$ cat src/rtl/mc_sram_arbiter.sv
// Single-port SRAM arbiter: the MCU bus has priority, internal engines share the rest round-robin.
// Optional MC_SRAM_ARB_FAIRNESS_EN forces an internal grant after four MCU accesses while a request waits.
module mc_sram_arbiter #(
  parameter int MC_DATA_WIDTH = 16,
  parameter int MC_ADD_WIDTH  = 6,
  parameter int NUM_REQ       = 2
) (
  input  logic                             clock,
  input  logic                             reset,
  input  logic                             mc_ce,
  input  logic                             mc_oe,
  input  logic                             mc_we,
  input  logic [MC_ADD_WIDTH-1:0]          mc_add,
  input  logic [MC_DATA_WIDTH-1:0]         mc_din,
  output logic [MC_DATA_WIDTH-1:0]         mc_dout,
  output logic                             mc_data_oe,
  input  logic [NUM_REQ-1:0]               req,
  input  logic [NUM_REQ-1:0]               req_we,
  input  logic [NUM_REQ*MC_ADD_WIDTH-1:0]  req_add,
  input  logic [NUM_REQ*MC_DATA_WIDTH-1:0] req_wdata,
  output logic [NUM_REQ-1:0]               gnt,
  output logic [MC_DATA_WIDTH-1:0]         rdata,
  output logic                             ram_en,
  output logic                             ram_we,
  output logic [MC_ADD_WIDTH-1:0]          ram_add,
  output logic [MC_DATA_WIDTH-1:0]         ram_wdata,
  input  logic [MC_DATA_WIDTH-1:0]         ram_rdata
);

  localparam int PTR_W = (NUM_REQ > 1) ? $clog2(NUM_REQ) : 1;

  typedef enum logic [2:0] {
    S_IDLE, S_MC_ISSUE, S_MC_HOLD, S_INT_ISSUE, S_INT_DONE
  } state_t;

  state_t                   r_state, w_next;
  logic [PTR_W-1:0]         r_rr_ptr, r_sel, w_pick;
  logic                     r_mc_rd, r_int_rd, r_oe;
  logic [MC_DATA_WIDTH-1:0] r_dout, r_rdata;
  logic [NUM_REQ-1:0]       r_gnt, w_sel_oh;
  logic                     w_any_req, w_mc_wr, w_mc_rd, w_mc_acc, w_fair_force;
  logic                     w_take_mc, w_take_int;
  logic                     w_ram_en, w_ram_we;
  logic [MC_ADD_WIDTH-1:0]  w_ram_add;
  logic [MC_DATA_WIDTH-1:0] w_ram_wdata;

  // First set request bit at or above ptr, wrapping around.
  function automatic logic [PTR_W-1:0] rr_pick(input logic [NUM_REQ-1:0] r,
                                               input logic [PTR_W-1:0]   ptr);
    logic [PTR_W-1:0] sel;
    logic             found;
    int               idx;
    sel   = ptr;
    found = 1'b0;
    for (int k = 0; k < NUM_REQ; k++) begin
      idx = int'(ptr) + k;
      if (idx >= NUM_REQ) idx = idx - NUM_REQ;
      if (!found && r[idx]) begin
        sel   = PTR_W'(idx);
        found = 1'b1;
      end
    end
    return sel;
  endfunction

  assign w_any_req = |req;
  assign w_mc_wr   = ~mc_ce & ~mc_we &  mc_oe;
  assign w_mc_rd   = ~mc_ce &  mc_we & ~mc_oe;
  assign w_mc_acc  = w_mc_wr | w_mc_rd;
  assign w_pick    = rr_pick(req, r_rr_ptr);

  always_comb begin
    w_sel_oh = '0;
    for (int i = 0; i < NUM_REQ; i++) w_sel_oh[i] = (int'(r_sel) == i);
  end

`ifdef MC_SRAM_ARB_FAIRNESS_EN
  logic [2:0] r_fair_cnt;

  // Counts MCU completions that happened while an internal request was starving.
  always_ff @(posedge clock or posedge reset) begin
    if (reset) begin
      r_fair_cnt <= '0;
    end else if (!w_any_req || r_state == S_INT_DONE) begin
      r_fair_cnt <= '0;
    end else if (r_state == S_MC_HOLD && mc_ce && r_fair_cnt < 3'd4) begin
      r_fair_cnt <= r_fair_cnt + 3'd1;
    end
  end

  assign w_fair_force = (r_fair_cnt == 3'd4) && w_any_req;
`else
  assign w_fair_force = 1'b0;
`endif

  always_ff @(posedge clock or posedge reset) begin
    if (reset) r_state <= S_IDLE;
    else       r_state <= w_next;
  end

  // RAM strobes are combinational in IDLE so the SRAM captures on the accepting edge.
  always_comb begin
    w_next      = r_state;
    w_take_mc   = 1'b0;
    w_take_int  = 1'b0;
    w_ram_en    = 1'b0;
    w_ram_we    = 1'b0;
    w_ram_add   = '0;
    w_ram_wdata = '0;
    unique case (r_state)
      S_IDLE: begin
        if (!reset) begin
          if (w_mc_acc && !w_fair_force) begin
            w_take_mc   = 1'b1;
            w_ram_en    = 1'b1;
            w_ram_we    = ~mc_we;
            w_ram_add   = mc_add;
            w_ram_wdata = mc_din;
            w_next      = S_MC_ISSUE;
          end else if (w_any_req) begin
            w_take_int  = 1'b1;
            w_ram_en    = 1'b1;
            w_ram_we    = req_we[w_pick];
            w_ram_add   = req_add[int'(w_pick)*MC_ADD_WIDTH +: MC_ADD_WIDTH];
            w_ram_wdata = req_wdata[int'(w_pick)*MC_DATA_WIDTH +: MC_DATA_WIDTH];
            w_next      = S_INT_ISSUE;
          end
        end
      end
      S_MC_ISSUE:  w_next = S_MC_HOLD;
      S_MC_HOLD:   if (mc_ce) w_next = S_IDLE;
      S_INT_ISSUE: w_next = S_INT_DONE;
      S_INT_DONE:  w_next = S_IDLE;
      default:     w_next = S_IDLE;
    endcase
  end

  always_ff @(posedge clock or posedge reset) begin
    if (reset) begin
      r_rr_ptr <= '0;
      r_sel    <= '0;
      r_mc_rd  <= 1'b0;
      r_int_rd <= 1'b0;
      r_oe     <= 1'b0;
      r_dout   <= '0;
      r_gnt    <= '0;
      r_rdata  <= '0;
    end else begin
      r_gnt <= '0;
      if (w_take_mc) r_mc_rd <= w_mc_rd;
      if (w_take_int) begin
        r_sel    <= w_pick;
        r_int_rd <= ~req_we[w_pick];
      end
      unique case (r_state)
        S_MC_ISSUE: begin
          if (r_mc_rd) r_dout <= ram_rdata;
          r_oe <= r_mc_rd & w_mc_rd;
        end
        // Pad drive drops as soon as the read strobe is no longer valid.
        S_MC_HOLD:   r_oe <= r_oe & w_mc_rd;
        S_INT_ISSUE: begin
          r_gnt <= w_sel_oh;
          if (r_int_rd) r_rdata <= ram_rdata;
        end
        S_INT_DONE: begin
          if (int'(r_sel) >= NUM_REQ - 1) r_rr_ptr <= '0;
          else                            r_rr_ptr <= r_sel + PTR_W'(1);
        end
        default: ;
      endcase
    end
  end

  assign mc_dout    = r_dout;
  assign mc_data_oe = r_oe;
  assign gnt        = r_gnt;
  assign rdata      = r_rdata;
  assign ram_en     = w_ram_en;
  assign ram_we     = w_ram_we;
  assign ram_add    = w_ram_add;
  assign ram_wdata  = w_ram_wdata;

endmodule

$ cat config.mk
export PLATFORM = ihp-sg13g2
export DESIGN_NAME = mc_sram_arbiter
export DESIGN_NICKNAME = d
export VERILOG_FILES = /design/src/rtl/mc_sram_arbiter.sv
export SDC_FILE = /design/constraint.sdc
export NUM_CORES = 1
export LEC_CHECK = 0
export BUFFER_PORTS_ARGS = -buffer_cell sg13g2_buf_2
export CAP_MARGIN = 20
export CORE_MARGIN = 20
export CORE_UTILIZATION = 25
export DETAILED_ROUTE_END_ITERATION = 10
export GPL_TIMING_DRIVEN = 1
export SLEW_MARGIN = 20
export SYNTH_ARGS = -nofsm -noshare
export SYNTH_HDL_FRONTEND = slang
export SYNTH_SLANG_ARGS = --single-unit
$ cat constraint.sdc
create_clock -name clock -period 1.05 [get_ports clock]
set_input_delay 0.105 -clock clock [delete_from_list [all_inputs] [get_ports clock]]
set_output_delay 0.105 -clock clock [all_outputs]
set_load 0.005 [all_outputs]
-- After elaboration in Yosys (flattened, before gate mapping)
Index checks and enable logic that the tools add are counted.
- register bits: 42
- bits of input ports: 91
- output and inout port bits: 59
- word-level logic and storage cells: 92
- add/subtract/negate cells: 4
- $mul: 1
- order comparisons: 6
- eq/ne operators: 7
- shift operators: 2
- muxes and demuxes: 43
- bitwise operators: 12
- reductions and logical operators: 8
- operators with widths (cell ; count):
    32-bit by 3-bit < comparator with 1-bit output, second input constant ; 2
    16-bit 2-to-1 mux ; 4
    32-bit 2-to-1 mux ; 2
    32-bit by 6-bit indexed part select with 16-bit output ; 1
    1-bit 2-to-1 mux ; 26
    6-bit 2-to-1 mux ; 4
    3-bit 2-to-1 mux ; 4
    3-bit one-hot mux with 4 select lines ; 1
    12-bit by 5-bit indexed part select with 6-bit output ; 1
    1-bit bitwise AND ; 6
    3-bit by 2-bit == test with 1-bit output, second input constant ; 2
    1-bit inverter ; 5
    2-bit inequality test, second input constant ; 2
    2-bit AND reduction ; 2
    3-bit by 1-bit == test with 1-bit output, second input constant ; 1
    3-bit == test, second input constant ; 1
    3-bit logical NOT ; 1
    1-bit by 2-bit multiplier with 3-bit output, second input constant ; 1
    3-bit inequality test, second input constant ; 1
    3-bit AND reduction ; 1
    1-bit by 2-bit subtractor with 3-bit output, second input constant ; 1
    2-bit by 2-bit subtractor with 3-bit output, second input constant ; 1
    1-bit by 1-bit adder with 2-bit output, second input constant ; 1
    1-bit by 2-bit greater-or-equal comparator with 1-bit output, second input constant ; 1
    other kinds (11) ; 11

-- Depth between registers and ports, before layout
Gate-level depths: netlist of run 1.
- depth after elaboration: 15
- depth in mapped cells: 6
- depth with buffers taken out: 4

-- Worst setup path before layout of run 1
Ideal clock, no wire load.
- kind: reg-to-reg
- start: register r_state[0]
- end: register r_dout[10], in the netlist mc_dout[10]
- setup time: 0.122 ns
- arrival time: 0.922 ns
- data required time: 0.928 ns
- path slack: 0.006 ns
- stages on the path, launching flop included: 5
- path buffers: 1
- period minus slack after synthesis: 1.044 ns
- path through: dfrbpq_1 -> inv_1 -> nor3_2 -> buf_2 -> mux2_1
- cells in the longest elaborated chain, start to end: 2
- RTL lines (item ; RTL line ; text):
    start, declared ; 36 ; state_t r_state, w_next;
    start signal, assigned ; 98 ; else r_state <= w_next;
    3-bit by 1-bit == test with 1-bit output ; 155 ; unique case (r_state)
    2-bit AND reduction (no source line) ; -- ;
    end signal, assigned ; 157 ; if (r_mc_rd) r_dout <= ram_rdata;
    end, declared ; 39 ; logic [MC_DATA_WIDTH-1:0] r_dout, r_rdata;
No other way between the ends.
A chain may end at the register's enable or synchronous reset.

-- Worst setup path after layout of run 1
- start: register r_state[1]
- end: output port ram_we
- cells in the longest elaborated chain, start to end: 2
- RTL lines (item ; RTL line ; text):
    3-bit logical NOT ; 110 ; unique case (r_state)
    1-bit 2-to-1 mux ; 110 ;
    end, declared ; 24 ; output logic ram_we,
No other way between the ends.

==> impl_metrics.json, run 1 <==
{
  "muxShareOfSynthArea_pct": 14.37,
  "arrival_ps": 1210,
  "fin_cells": 455,
  "rrSetupSlack_ps": -250,
  "ctsHtreeMaxLevel": 3,
  "grt_pass1_vias": 2616,
  "status": "complete, but fails checks",
  "endpoint_kind": "primary output",
  "regToRegStartpoint": "r_state[1]",
  "synth_compound_area_share_pct": 18.37,
  "holdBufCountCts": 0,
  "min_to": "mc_dout[11]",
  "drv_fanout": 0,
  "ys_ff_latch": 42,
  "n_tap_cell": 0,
  "cts_made_buffers": 9,
  "floorplan.rows": 33,
  "ant_nets": 0,
  "synth_xor_area_share_pct": 0.3483,
  "synth_top_area_share_pct": 49.37,
  "hold_path_class": "primary input to register",
  "via_count": 2562,
  "clkTransAtPathRegs_ps": 40,
  "tns_ps": -6990,
  "ys_seq_area_share_pct": 49.37,
  "cp_top_family": "buffers and inverters",
  "slowest_stage": "dfrbpq_2",
  "drt_wl_total_microns": 13290,
  "clk_latency_ps": 230,
  "nets": 542,
  "cts_tree": "done",
  "min_from": "ram_rdata[11]",
  "finalMaxSlewViolations": 0,
  "cp_max_fo": 2,
  "synthDistinctLibCells": 25,
  "crit_type": "register to primary output",
  "grt_usage_pct": 6.132,
  "period_share_pct": 125.2,
  "area_growth_syn_to_layout_pct": 54.20,
  "max_freq_mhz": 760.9,
  "grt_max_degree": 9,
  "ys_top_cells_by_count": "73 x o21ai_1, 42 x dfrbpq_1, 33 x mux2_1",
  "fin_crit_ps": 1314,
  "yosysWarnings": 1,
  "antenna_found_initial": 0,
  "worst_slack_ps": -264.3,
  "drive_gt1_share_pct": 46.15,
  "start_util_pct": 25.97,
  "rsz0062_at_grt": "yes",
  "io_buffer_count": 149,
  "p_leak_nw": 650.5,
  "dieHeight_microns": 169.1,
  "cts.sinks": 42,
  "clock_skew_ps": 5.354,
  "viasPerCell": 5.631,
  "grt_pass1_wl_microns": 19220,
  "drtIter0Drc": 112,
  "core_sq_um": 16050,
  "relSlewSlack_pct": 92.21,
  "path_cells": "buf_2 -> nor4_2 -> buf_2 -> buf_1 -> nand3_1 -> nor2_1 -> a21o_1 -> buf_2",
  "ys_top_cells_by_area": "dfrbpq_1 49%, o21ai_1 16%, mux2_1 14%",
  "cap_violations": 0,
  "synth_comb_area_leader": "compound AO/OA/AOI/OAI gates",
  "syn_area_per_cell_sq_um": 17.73,
  "antenna-diode-count": 0,
  "violations": "negative setup slack",
  "tightest_slew_ps": 195.4,
  "dieArea_sq_um": 28600,
  "max-vdd-ir-drop_mv": 7.420,
  "path_buf_inv": 4,
  "syn_area_sq_um": 4168,
  "grt-ovfl-total": 0,
  "cp_slowest_stage_delay_ps": 190,
  "hold_viol": 0,
  "setup_viol": 56,
  "dieWidth_microns": 169.1,
  "power.density_nw_per_um2": 1040,
  "synth.most_common_cell": "o21ai_1",
  "syn_nets": 326,
  "place_congestion": 0.5810,
  "r2r-end": "r_int_rd",
  "drc": 0,
  "yosysTopAreaCell": "dfrbpq_1",
  "cts_buffer_depth": 2,
  "placed_area_sq_um": 5948,
  "wl_per_cell_microns": 29.21,
  "reg2reg_depth": 10,
  "root_buffer": "buf_4",
  "dp_hpwl_microns": 10810,
  "dr.pass1.iters": 4,
  "postSynthCellCount": 235,
  "cp_data_required_time_ps": 940,
  "synthSimpleGateAreaFrac_pct": 11.49,
  "ys.flop_type": "dfrbpq_1",
  "final_cell_area_sq_um": 6427,
  "hold_depth": 2,
  "ios": 150,
  "dpl.cell_count": 418,
  "crit_path_start_kind": "register",
  "crit_top_cell": "buf_2"
}
cells in the final DEF, fill, tap and decap left out, types with 2 or more instances in the layout:
cell | netlist | routed
a21oi_1 | 7 | 6
nand2_1 | 4 | 4
nor2_1 | 3 | 3
buf_4 | 1 | 14
a21o_1 | 2 | 2
mux2_1 | 33 | 33
buf_1 | 10 | 35
buf_2 | 3 | 165
dfrbpq_2 | 0 | 3
nor4_2 | 1 | 2
buf_8 | 4 | 17
dfrbpq_1 | 42 | 39
nand3_1 | 25 | 25
nand2b_1 | 3 | 2
and2_1 | 5 | 4
o21ai_1 | 73 | 73
inv_1 | 8 | 13
nor3_2 | 2 | 2
nor3_1 | 2 | 2
per-layer routing:
metal	share of wire, %	global-route usage (%)	wire length (microns)
Metal4	2.8	0.1121	368
Metal5	0	0	0
Metal2	59	16.65	7849
Metal3	38	8.747	5075
registers in the layout (all words and copies together) (netlist names):
signal / flops
r_mc_rd: 1
r_sel: 1
mc_dout: 16
r_rr_ptr: 1
mc_data_oe: 1
r_state: 3
rdata: 16
r_int_rd: 1
gnt: 2
where the power goes:
group | switching, mW | internal (mW)
Sequential | 0.227 | 3.14
Clock | 0.368 | 0.332
Combinational | 1.08 | 1.53
Total | 1.67 | 5.01
cell families (layout without fill, tap and decap cells):
kind of cell	Yosys count	after routing
flops	42	42
compound gates	83	83
mux	33	33
buf+inv	26	246
xor+xnor	1	1
simple gates	50	50
worst reg2reg max path: stages, from the launching register on:
cell and delay (ps):
dfrbpq_2 190, or4_1 220, nor2_2 160, buf_2 140, and2_1 100, buf_1 70
buf_1 60, buf_1 70, buf_1 60, buf_1 60, a21oi_1 60
through the flow:
| step | util (%) | total power [mW] | hold WS (ps) | setup WS, ps |
|---|---|---|---|---|
| 6_report | 40.05 | 6.681 | 74.66 | -264.3 |
| 5_1_grt | 40.05 | 7.042 | 47.69 | -345.6 |
| 4_1_cts | 39.38 | 6.648 | 59.19 | -260.1 |
| 3_5_place_dp | 37.06 | 5.761 | 280.9 | -61.54 |
| 3_3_place_gp | 37.06 | 5.696 | 279.5 | -0.6019 |
| 2_1_floorplan | - | 4.453 | 205.7 | 5.039 |
final cells by class:
cell class	instances	area, sq um
Multi-Input combinational cell	167	1885
Timing Repair Buffer	223	2270
Sequential cell	42	2063
Clock inverter	6	32.66
Inverter	8	45.36
Clock buffer	9	130.6
Fill cell	1004	9620
what timing repair did:
action | 4_1_cts | 5_1_grt
endpoints found under the setup margin | 49 | 57
gates cloned | 0 | 0
gates resized for setup | 16 | 10
setup buffers | 16 | 6
pin swaps | 22 | 20
worst max path at each step:
stage,start,to,slack [ps],depth (start not counted)
2_1_floorplan,reset,gnt[0],5,1
3_3_place_gp,r_state[1],mc_dout[5],-0.6,6
3_5_place_dp,r_state[0],ram_wdata[15],-60,6
4_1_cts,r_state[2],ram_we,-260,6
5_1_grt,r_state[1],ram_we,-350,8
6_report,r_state[1],ram_we,-260,8
No activity file was read; power rests on OpenSTA's default activity.
==> inputs of run 2 (changes only) <==
Settings changed: BUFFER_PORTS_ARGS -buffer_cell sg13g2_buf_2 to -buffer_cell sg13g2_buf_4.
==> impl_metrics.json, run 2 (synthesis gave the netlist of run 1 again) <==
{
  "seq_power_share_pct": 48.7,
  "grt_usage_pct": 6.264,
  "crit_start": "r_state[0]",
  "min_from": "req[1]",
  "ant_nets": 0,
  "root_buffer": "buf_4",
  "register_area_sq_um": 2059,
  "nets": 527,
  "wl_per_cell_microns": 29.72,
  "ios": 150,
  "dp_hpwl_microns": 11000,
  "period_share_pct": 127.2,
  "floorplan.rows": 33,
  "switching_share_pct": 23.60,
  "p_leak_nw": 622.6,
  "cts_tree": "done",
  "grt_pass1_vias": 2620,
  "endpoint_kind": "primary output",
  "p_comb_share_pct": 41.3,
  "status": "complete, but fails checks",
  "hold_depth": 3,
  "dr.pass1.iters": 5,
  "clkTransAtPathRegs_ps": 40,
  "viasPerCell": 5.577,
  "cp_data_required_time_ps": 940,
  "arrival_ps": 1230,
  "grt_max_degree": 9,
  "final_util_pct": 44.65,
  "drtIter0Drc": 77,
  "violations": "negative setup slack",
  "crit_type": "register to primary output",
  "drive_gt1_share_pct": 47.27,
  "max-vdd-ir-drop_mv": 7.169,
  "hold_path_class": "primary input to register",
  "cp_max_fo": 6,
  "max_freq_mhz": 748.8,
  "setup_viol": 24,
  "drc": 0,
  "wl_metal2_microns": 7649,
  "cts_buffer_depth": 2,
  "dieHeight_microns": 169.1,
  "final_common_cell": "buf_4",
  "dieArea_sq_um": 28600,
  "drt_wl_total_microns": 13080,
  "hold_viol": 0,
  "area_growth_syn_to_layout_pct": 71.92,
  "cap_violations": 0,
  "finalMaxSlewViolations": 0,
  "cts_made_buffers": 9,
  "antenna-diode-count": 0,
  "clock_skew_ps": 7.190,
  "post-place-ws_ps": -49.21,
  "metal4_length_microns": 420,
  "r2r-end": "r_int_rd",
  "tightest_slew_ps": 205.2,
  "clk_latency_ps": 230,
  "rrSetupSlack_ps": 30,
  "power_mw": 7.007,
  "pwr-share-clk_pct": 10.0,
  "crit_top_cell": "o21ai_1",
  "worst_slack_ps": -285.5,
  "slowest_stage": "or4_1",
  "final_cell_mix": "164 x buf_4, 73 x o21ai_1, 41 x dfrbpq_1",
  "min_to": "r_sel",
  "relSlewSlack_pct": 91.82,
  "multi_input_area_sq_um": 1880,
  "routed-wl-metal3_microns": 5006,
  "grt-ovfl-total": 0,
  "io_buffer_count": 149,
  "regToRegStartpoint": "r_state[0]",
  "switching_power_mw": 1.653,
  "fin_crit_ps": 1335,
  "n_tap_cell": 0,
  "antenna_found_initial": 0,
  "grt_pass1_wl_microns": 19780,
  "dieWidth_microns": 169.1,
  "drv_fanout": 0,
  "start_util_pct": 25.97,
  "core_sq_um": 16050,
  "ctsHtreeMaxLevel": 3,
  "reg2reg_depth": 7,
  "cp_slowest_stage_delay_ps": 230,
  "p_int_mw": 5.353,
  "power.density_nw_per_um2": 977.9,
  "path_cells": "or4_1 -> nor2_2 -> buf_2 -> buf_8 -> o21ai_1 -> o21ai_1 -> buf_4",
  "cts.sinks": 42,
  "place_congestion": 0.5642,
  "crit_path_start_kind": "register",
  "fillers": 974,
  "via_count": 2454,
  "rsz0062_at_grt": "yes"
}
## run 2: changes by cell type in the layout (fill, tap and decap cells not counted), sizes merged
cell / delta
buf: -15
## run 2: worst max path at each step
stage          cells after the start  slack [ps]            end
3_3_place_gp                       6         -20         ram_we
4_1_cts                            6        -270   ram_wdata[0]
2_1_floorplan                      1           5         gnt[0]
6_report                           7        -290   ram_wdata[1]
5_1_grt                            7        -380  ram_wdata[15]
3_5_place_dp                       6         -50   ram_wdata[0]
## run 2: cell type report
type / instances / share of cell area [%]
clock buffer: 9 / 1.823
clock inverter: 6 / 0.4558
inverter: 8 / 0.6837
multi-input combinational: 167 / 26.23
sequential: 42 / 28.74
timing repair buffer: 208 / 42.06
## run 2: stage by stage
step | cell area [sq um] | TNS [ps] | instances | hold WS (ps)
floorplan | 4168 | 0 | 235 | 205.7
global placement | 6813 | -49.35 | 417 | 280.8
detailed placement | 6813 | -484.2 | 417 | 278.0
CTS | 7047 | -5638 | 436 | 55.12
global route | 7165 | -8167 | 440 | 38.39
finish | 7165 | -5764 | 440 | 64.98
## run 2: worst max-delay path, delay by kind of cell, from the launching register on
family	cells	cell delay, ps
simple gates	2	340
buf+inv	3	320
flops	1	190
compound gates	2	160
## run 2: metal layers
metal	GRT usage, %	up-vias	part of all wire [%]
Metal5	0	-	0.0076
Metal4	0	2	3.2
Metal3	8.979	52	38
Metal2	17.06	1109	58
Metal1	-	1291	-
## run 2: power by group through the flow
stage                     combinational [mW]  clock [mW]  sequential, mW
after floorplan                         1.08           0            3.38
after global placement                  2.73           0            3.44
after detailed placement                2.76           0            3.45
after CTS                               2.84       0.725            3.43
after global routing                    3.12       0.794            3.48
final                                   2.90       0.698            3.41
## run 2: timing repair
action / in CTS / in global routing
hold buffers: 0 / 0
endpoints found under the setup margin: 43 / 55
resized for setup: 9 / 15
pin swaps: 4 / 11
setup buffers: 4 / 4
==> inputs of run 3 (changes only) <==
Settings changed: SETUP_SLACK_MARGIN set to 0.3.
==> impl_metrics.json, run 3 (synthesis gave the netlist of run 1 again) <==
{
  "ctsHtreeMaxLevel": 3,
  "ant_nets": 0,
  "dp_hpwl_microns": 11140,
  "final_common_cell": "buf_4",
  "viasPerCell": 5.442,
  "cts_tree": "done",
  "dieArea_sq_um": 28600,
  "fin_crit_ps": 1343,
  "violations": "negative setup slack",
  "finalMaxSlewViolations": 0,
  "fin_cells": 462,
  "period_share_pct": 127.9,
  "routed-wl-metal3_microns": 7864,
  "reg2reg_depth": 12,
  "start_util_pct": 25.97,
  "status": "complete, but fails checks",
  "p_leak_nw": 618.8,
  "setup_viol": 61,
  "grt_pass1_vias": 2800,
  "wl_per_cell_microns": 30.19,
  "tightest_slew_ps": 235.1,
  "area_growth_syn_to_layout_pct": 74.31,
  "power_mw": 7.223,
  "cts.sinks": 42,
  "core_sq_um": 16050,
  "clock_skew_ps": 4.035,
  "drv_fanout": 0,
  "hold_depth": 3,
  "clk_latency_ps": 230,
  "wl_metal2_microns": 5995,
  "dieHeight_microns": 169.1,
  "cap_violations": 0,
  "floorplan.rows": 33,
  "endpoint_kind": "primary output",
  "clkTransAtPathRegs_ps": 50,
  "max-vdd-ir-drop_mv": 14.37,
  "drt_wl_total_microns": 13950,
  "n_tap_cell": 0,
  "hold_path_class": "primary input to register",
  "grt-ovfl-total": 0,
  "arrival_ps": 1240,
  "antenna_found_initial": 0,
  "final_util_pct": 45.27,
  "drc": 0,
  "drive_gt1_share_pct": 46.54,
  "root_buffer": "buf_4",
  "metal4_length_microns": 88,
  "via_count": 2514,
  "tns_ps": -9963,
  "cts_made_buffers": 9,
  "dieWidth_microns": 169.1,
  "power.density_nw_per_um2": 994.2,
  "crit_type": "register to primary output",
  "relSlewSlack_pct": 90.62,
  "grt_max_degree": 9,
  "nets": 549,
  "io_buffer_count": 149,
  "rsz0062_at_grt": "yes",
  "max_freq_mhz": 744.4,
  "grt_pass1_wl_microns": 20280,
  "crit_path_start_kind": "register",
  "ios": 150,
  "dr.pass1.iters": 4,
  "hold_viol": 0,
  "place_congestion": 0.6424,
  "antenna-diode-count": 0,
  "drtIter0Drc": 75,
  "dpl.cell_count": 413,
  "cp_data_required_time_ps": 940,
  "grt_usage_pct": 6.483,
  "post-place-ws_ps": -38.28,
  "worst_slack_ps": -293.3,
  "cp_max_fo": 8,
  "final_cell_mix": "161 x buf_4, 73 x o21ai_1, 40 x dfrbpq_1, 40 x buf_1, 33 x mux2_1",
  "cts_buffer_depth": 2
}
-- run 3: cell count changes in the layout (fill, tap and decap cells not counted), sizes merged --
cell  delta
buf     +22
-- run 3: worst paths after layout --
path / start / end / slack, ps
worst max-delay path: r_state[0] / ram_wdata[1] / -290
max in group asynchronous: reset / mc_dout[11] / 520
worst min register to register: r_sel / gnt[1] / 290
worst max register to register: r_state[0] / r_state[1] / -170
min in group asynchronous: reset / r_state[1] / 360
worst min-delay path: req[1] / r_sel / 60
-- run 3: metrics by stage --
| step | hold WS, ps | area [sq um] |
|---|---|---|
| after floorplan | 205.7 | 4238 |
| after global placement | 275.0 | 6637 |
| after detailed placement | 279.5 | 6637 |
| after CTS | 49.16 | 7136 |
| after global routing | 41.48 | 7265 |
| final | 64.11 | 7265 |
-- run 3: power by group --
part	switching (mW)	internal, mW	total [mW]
clock network	0.374	0.332	0.706
logic	1.12	1.97	3.09
registers	0.283	3.14	3.43
-- run 3: repair_timing --
action | in CTS | in global routing
hold buffers | 0 | 0
setup endpoints to repair | 60 | 66
resized for setup | 22 | 15
pin swaps | 10 | 10
setup buffers | 28 | 6
endpoints found under the hold margin | 0 | 0
-- run 3: final cells by class --
| type | count | area, sq um |
|---|---|---|
| Fill cell | 952 | 8782 |
| Timing Repair Buffer | 230 | 3088 |
| Sequential cell | 42 | 2061 |
| Multi-Input combinational cell | 167 | 1892 |
| Clock buffer | 9 | 130.6 |
| Inverter | 8 | 59.88 |
| Clock inverter | 6 | 32.66 |
-- run 3: worst max-delay path, cell delays in order, from the launching register on --
cell	delay, ps
dfrbpq_2	200
or4_1	230
nor2_2	130
buf_4	160
o21ai_1	60
o21ai_1	110
buf_4	120
-- run 3: per-layer routing --
layer	track usage (%)	part of all wire, %
Metal5	0	0
Metal4	0	0.63
Metal2	13.11	43
Metal3	12.76	56
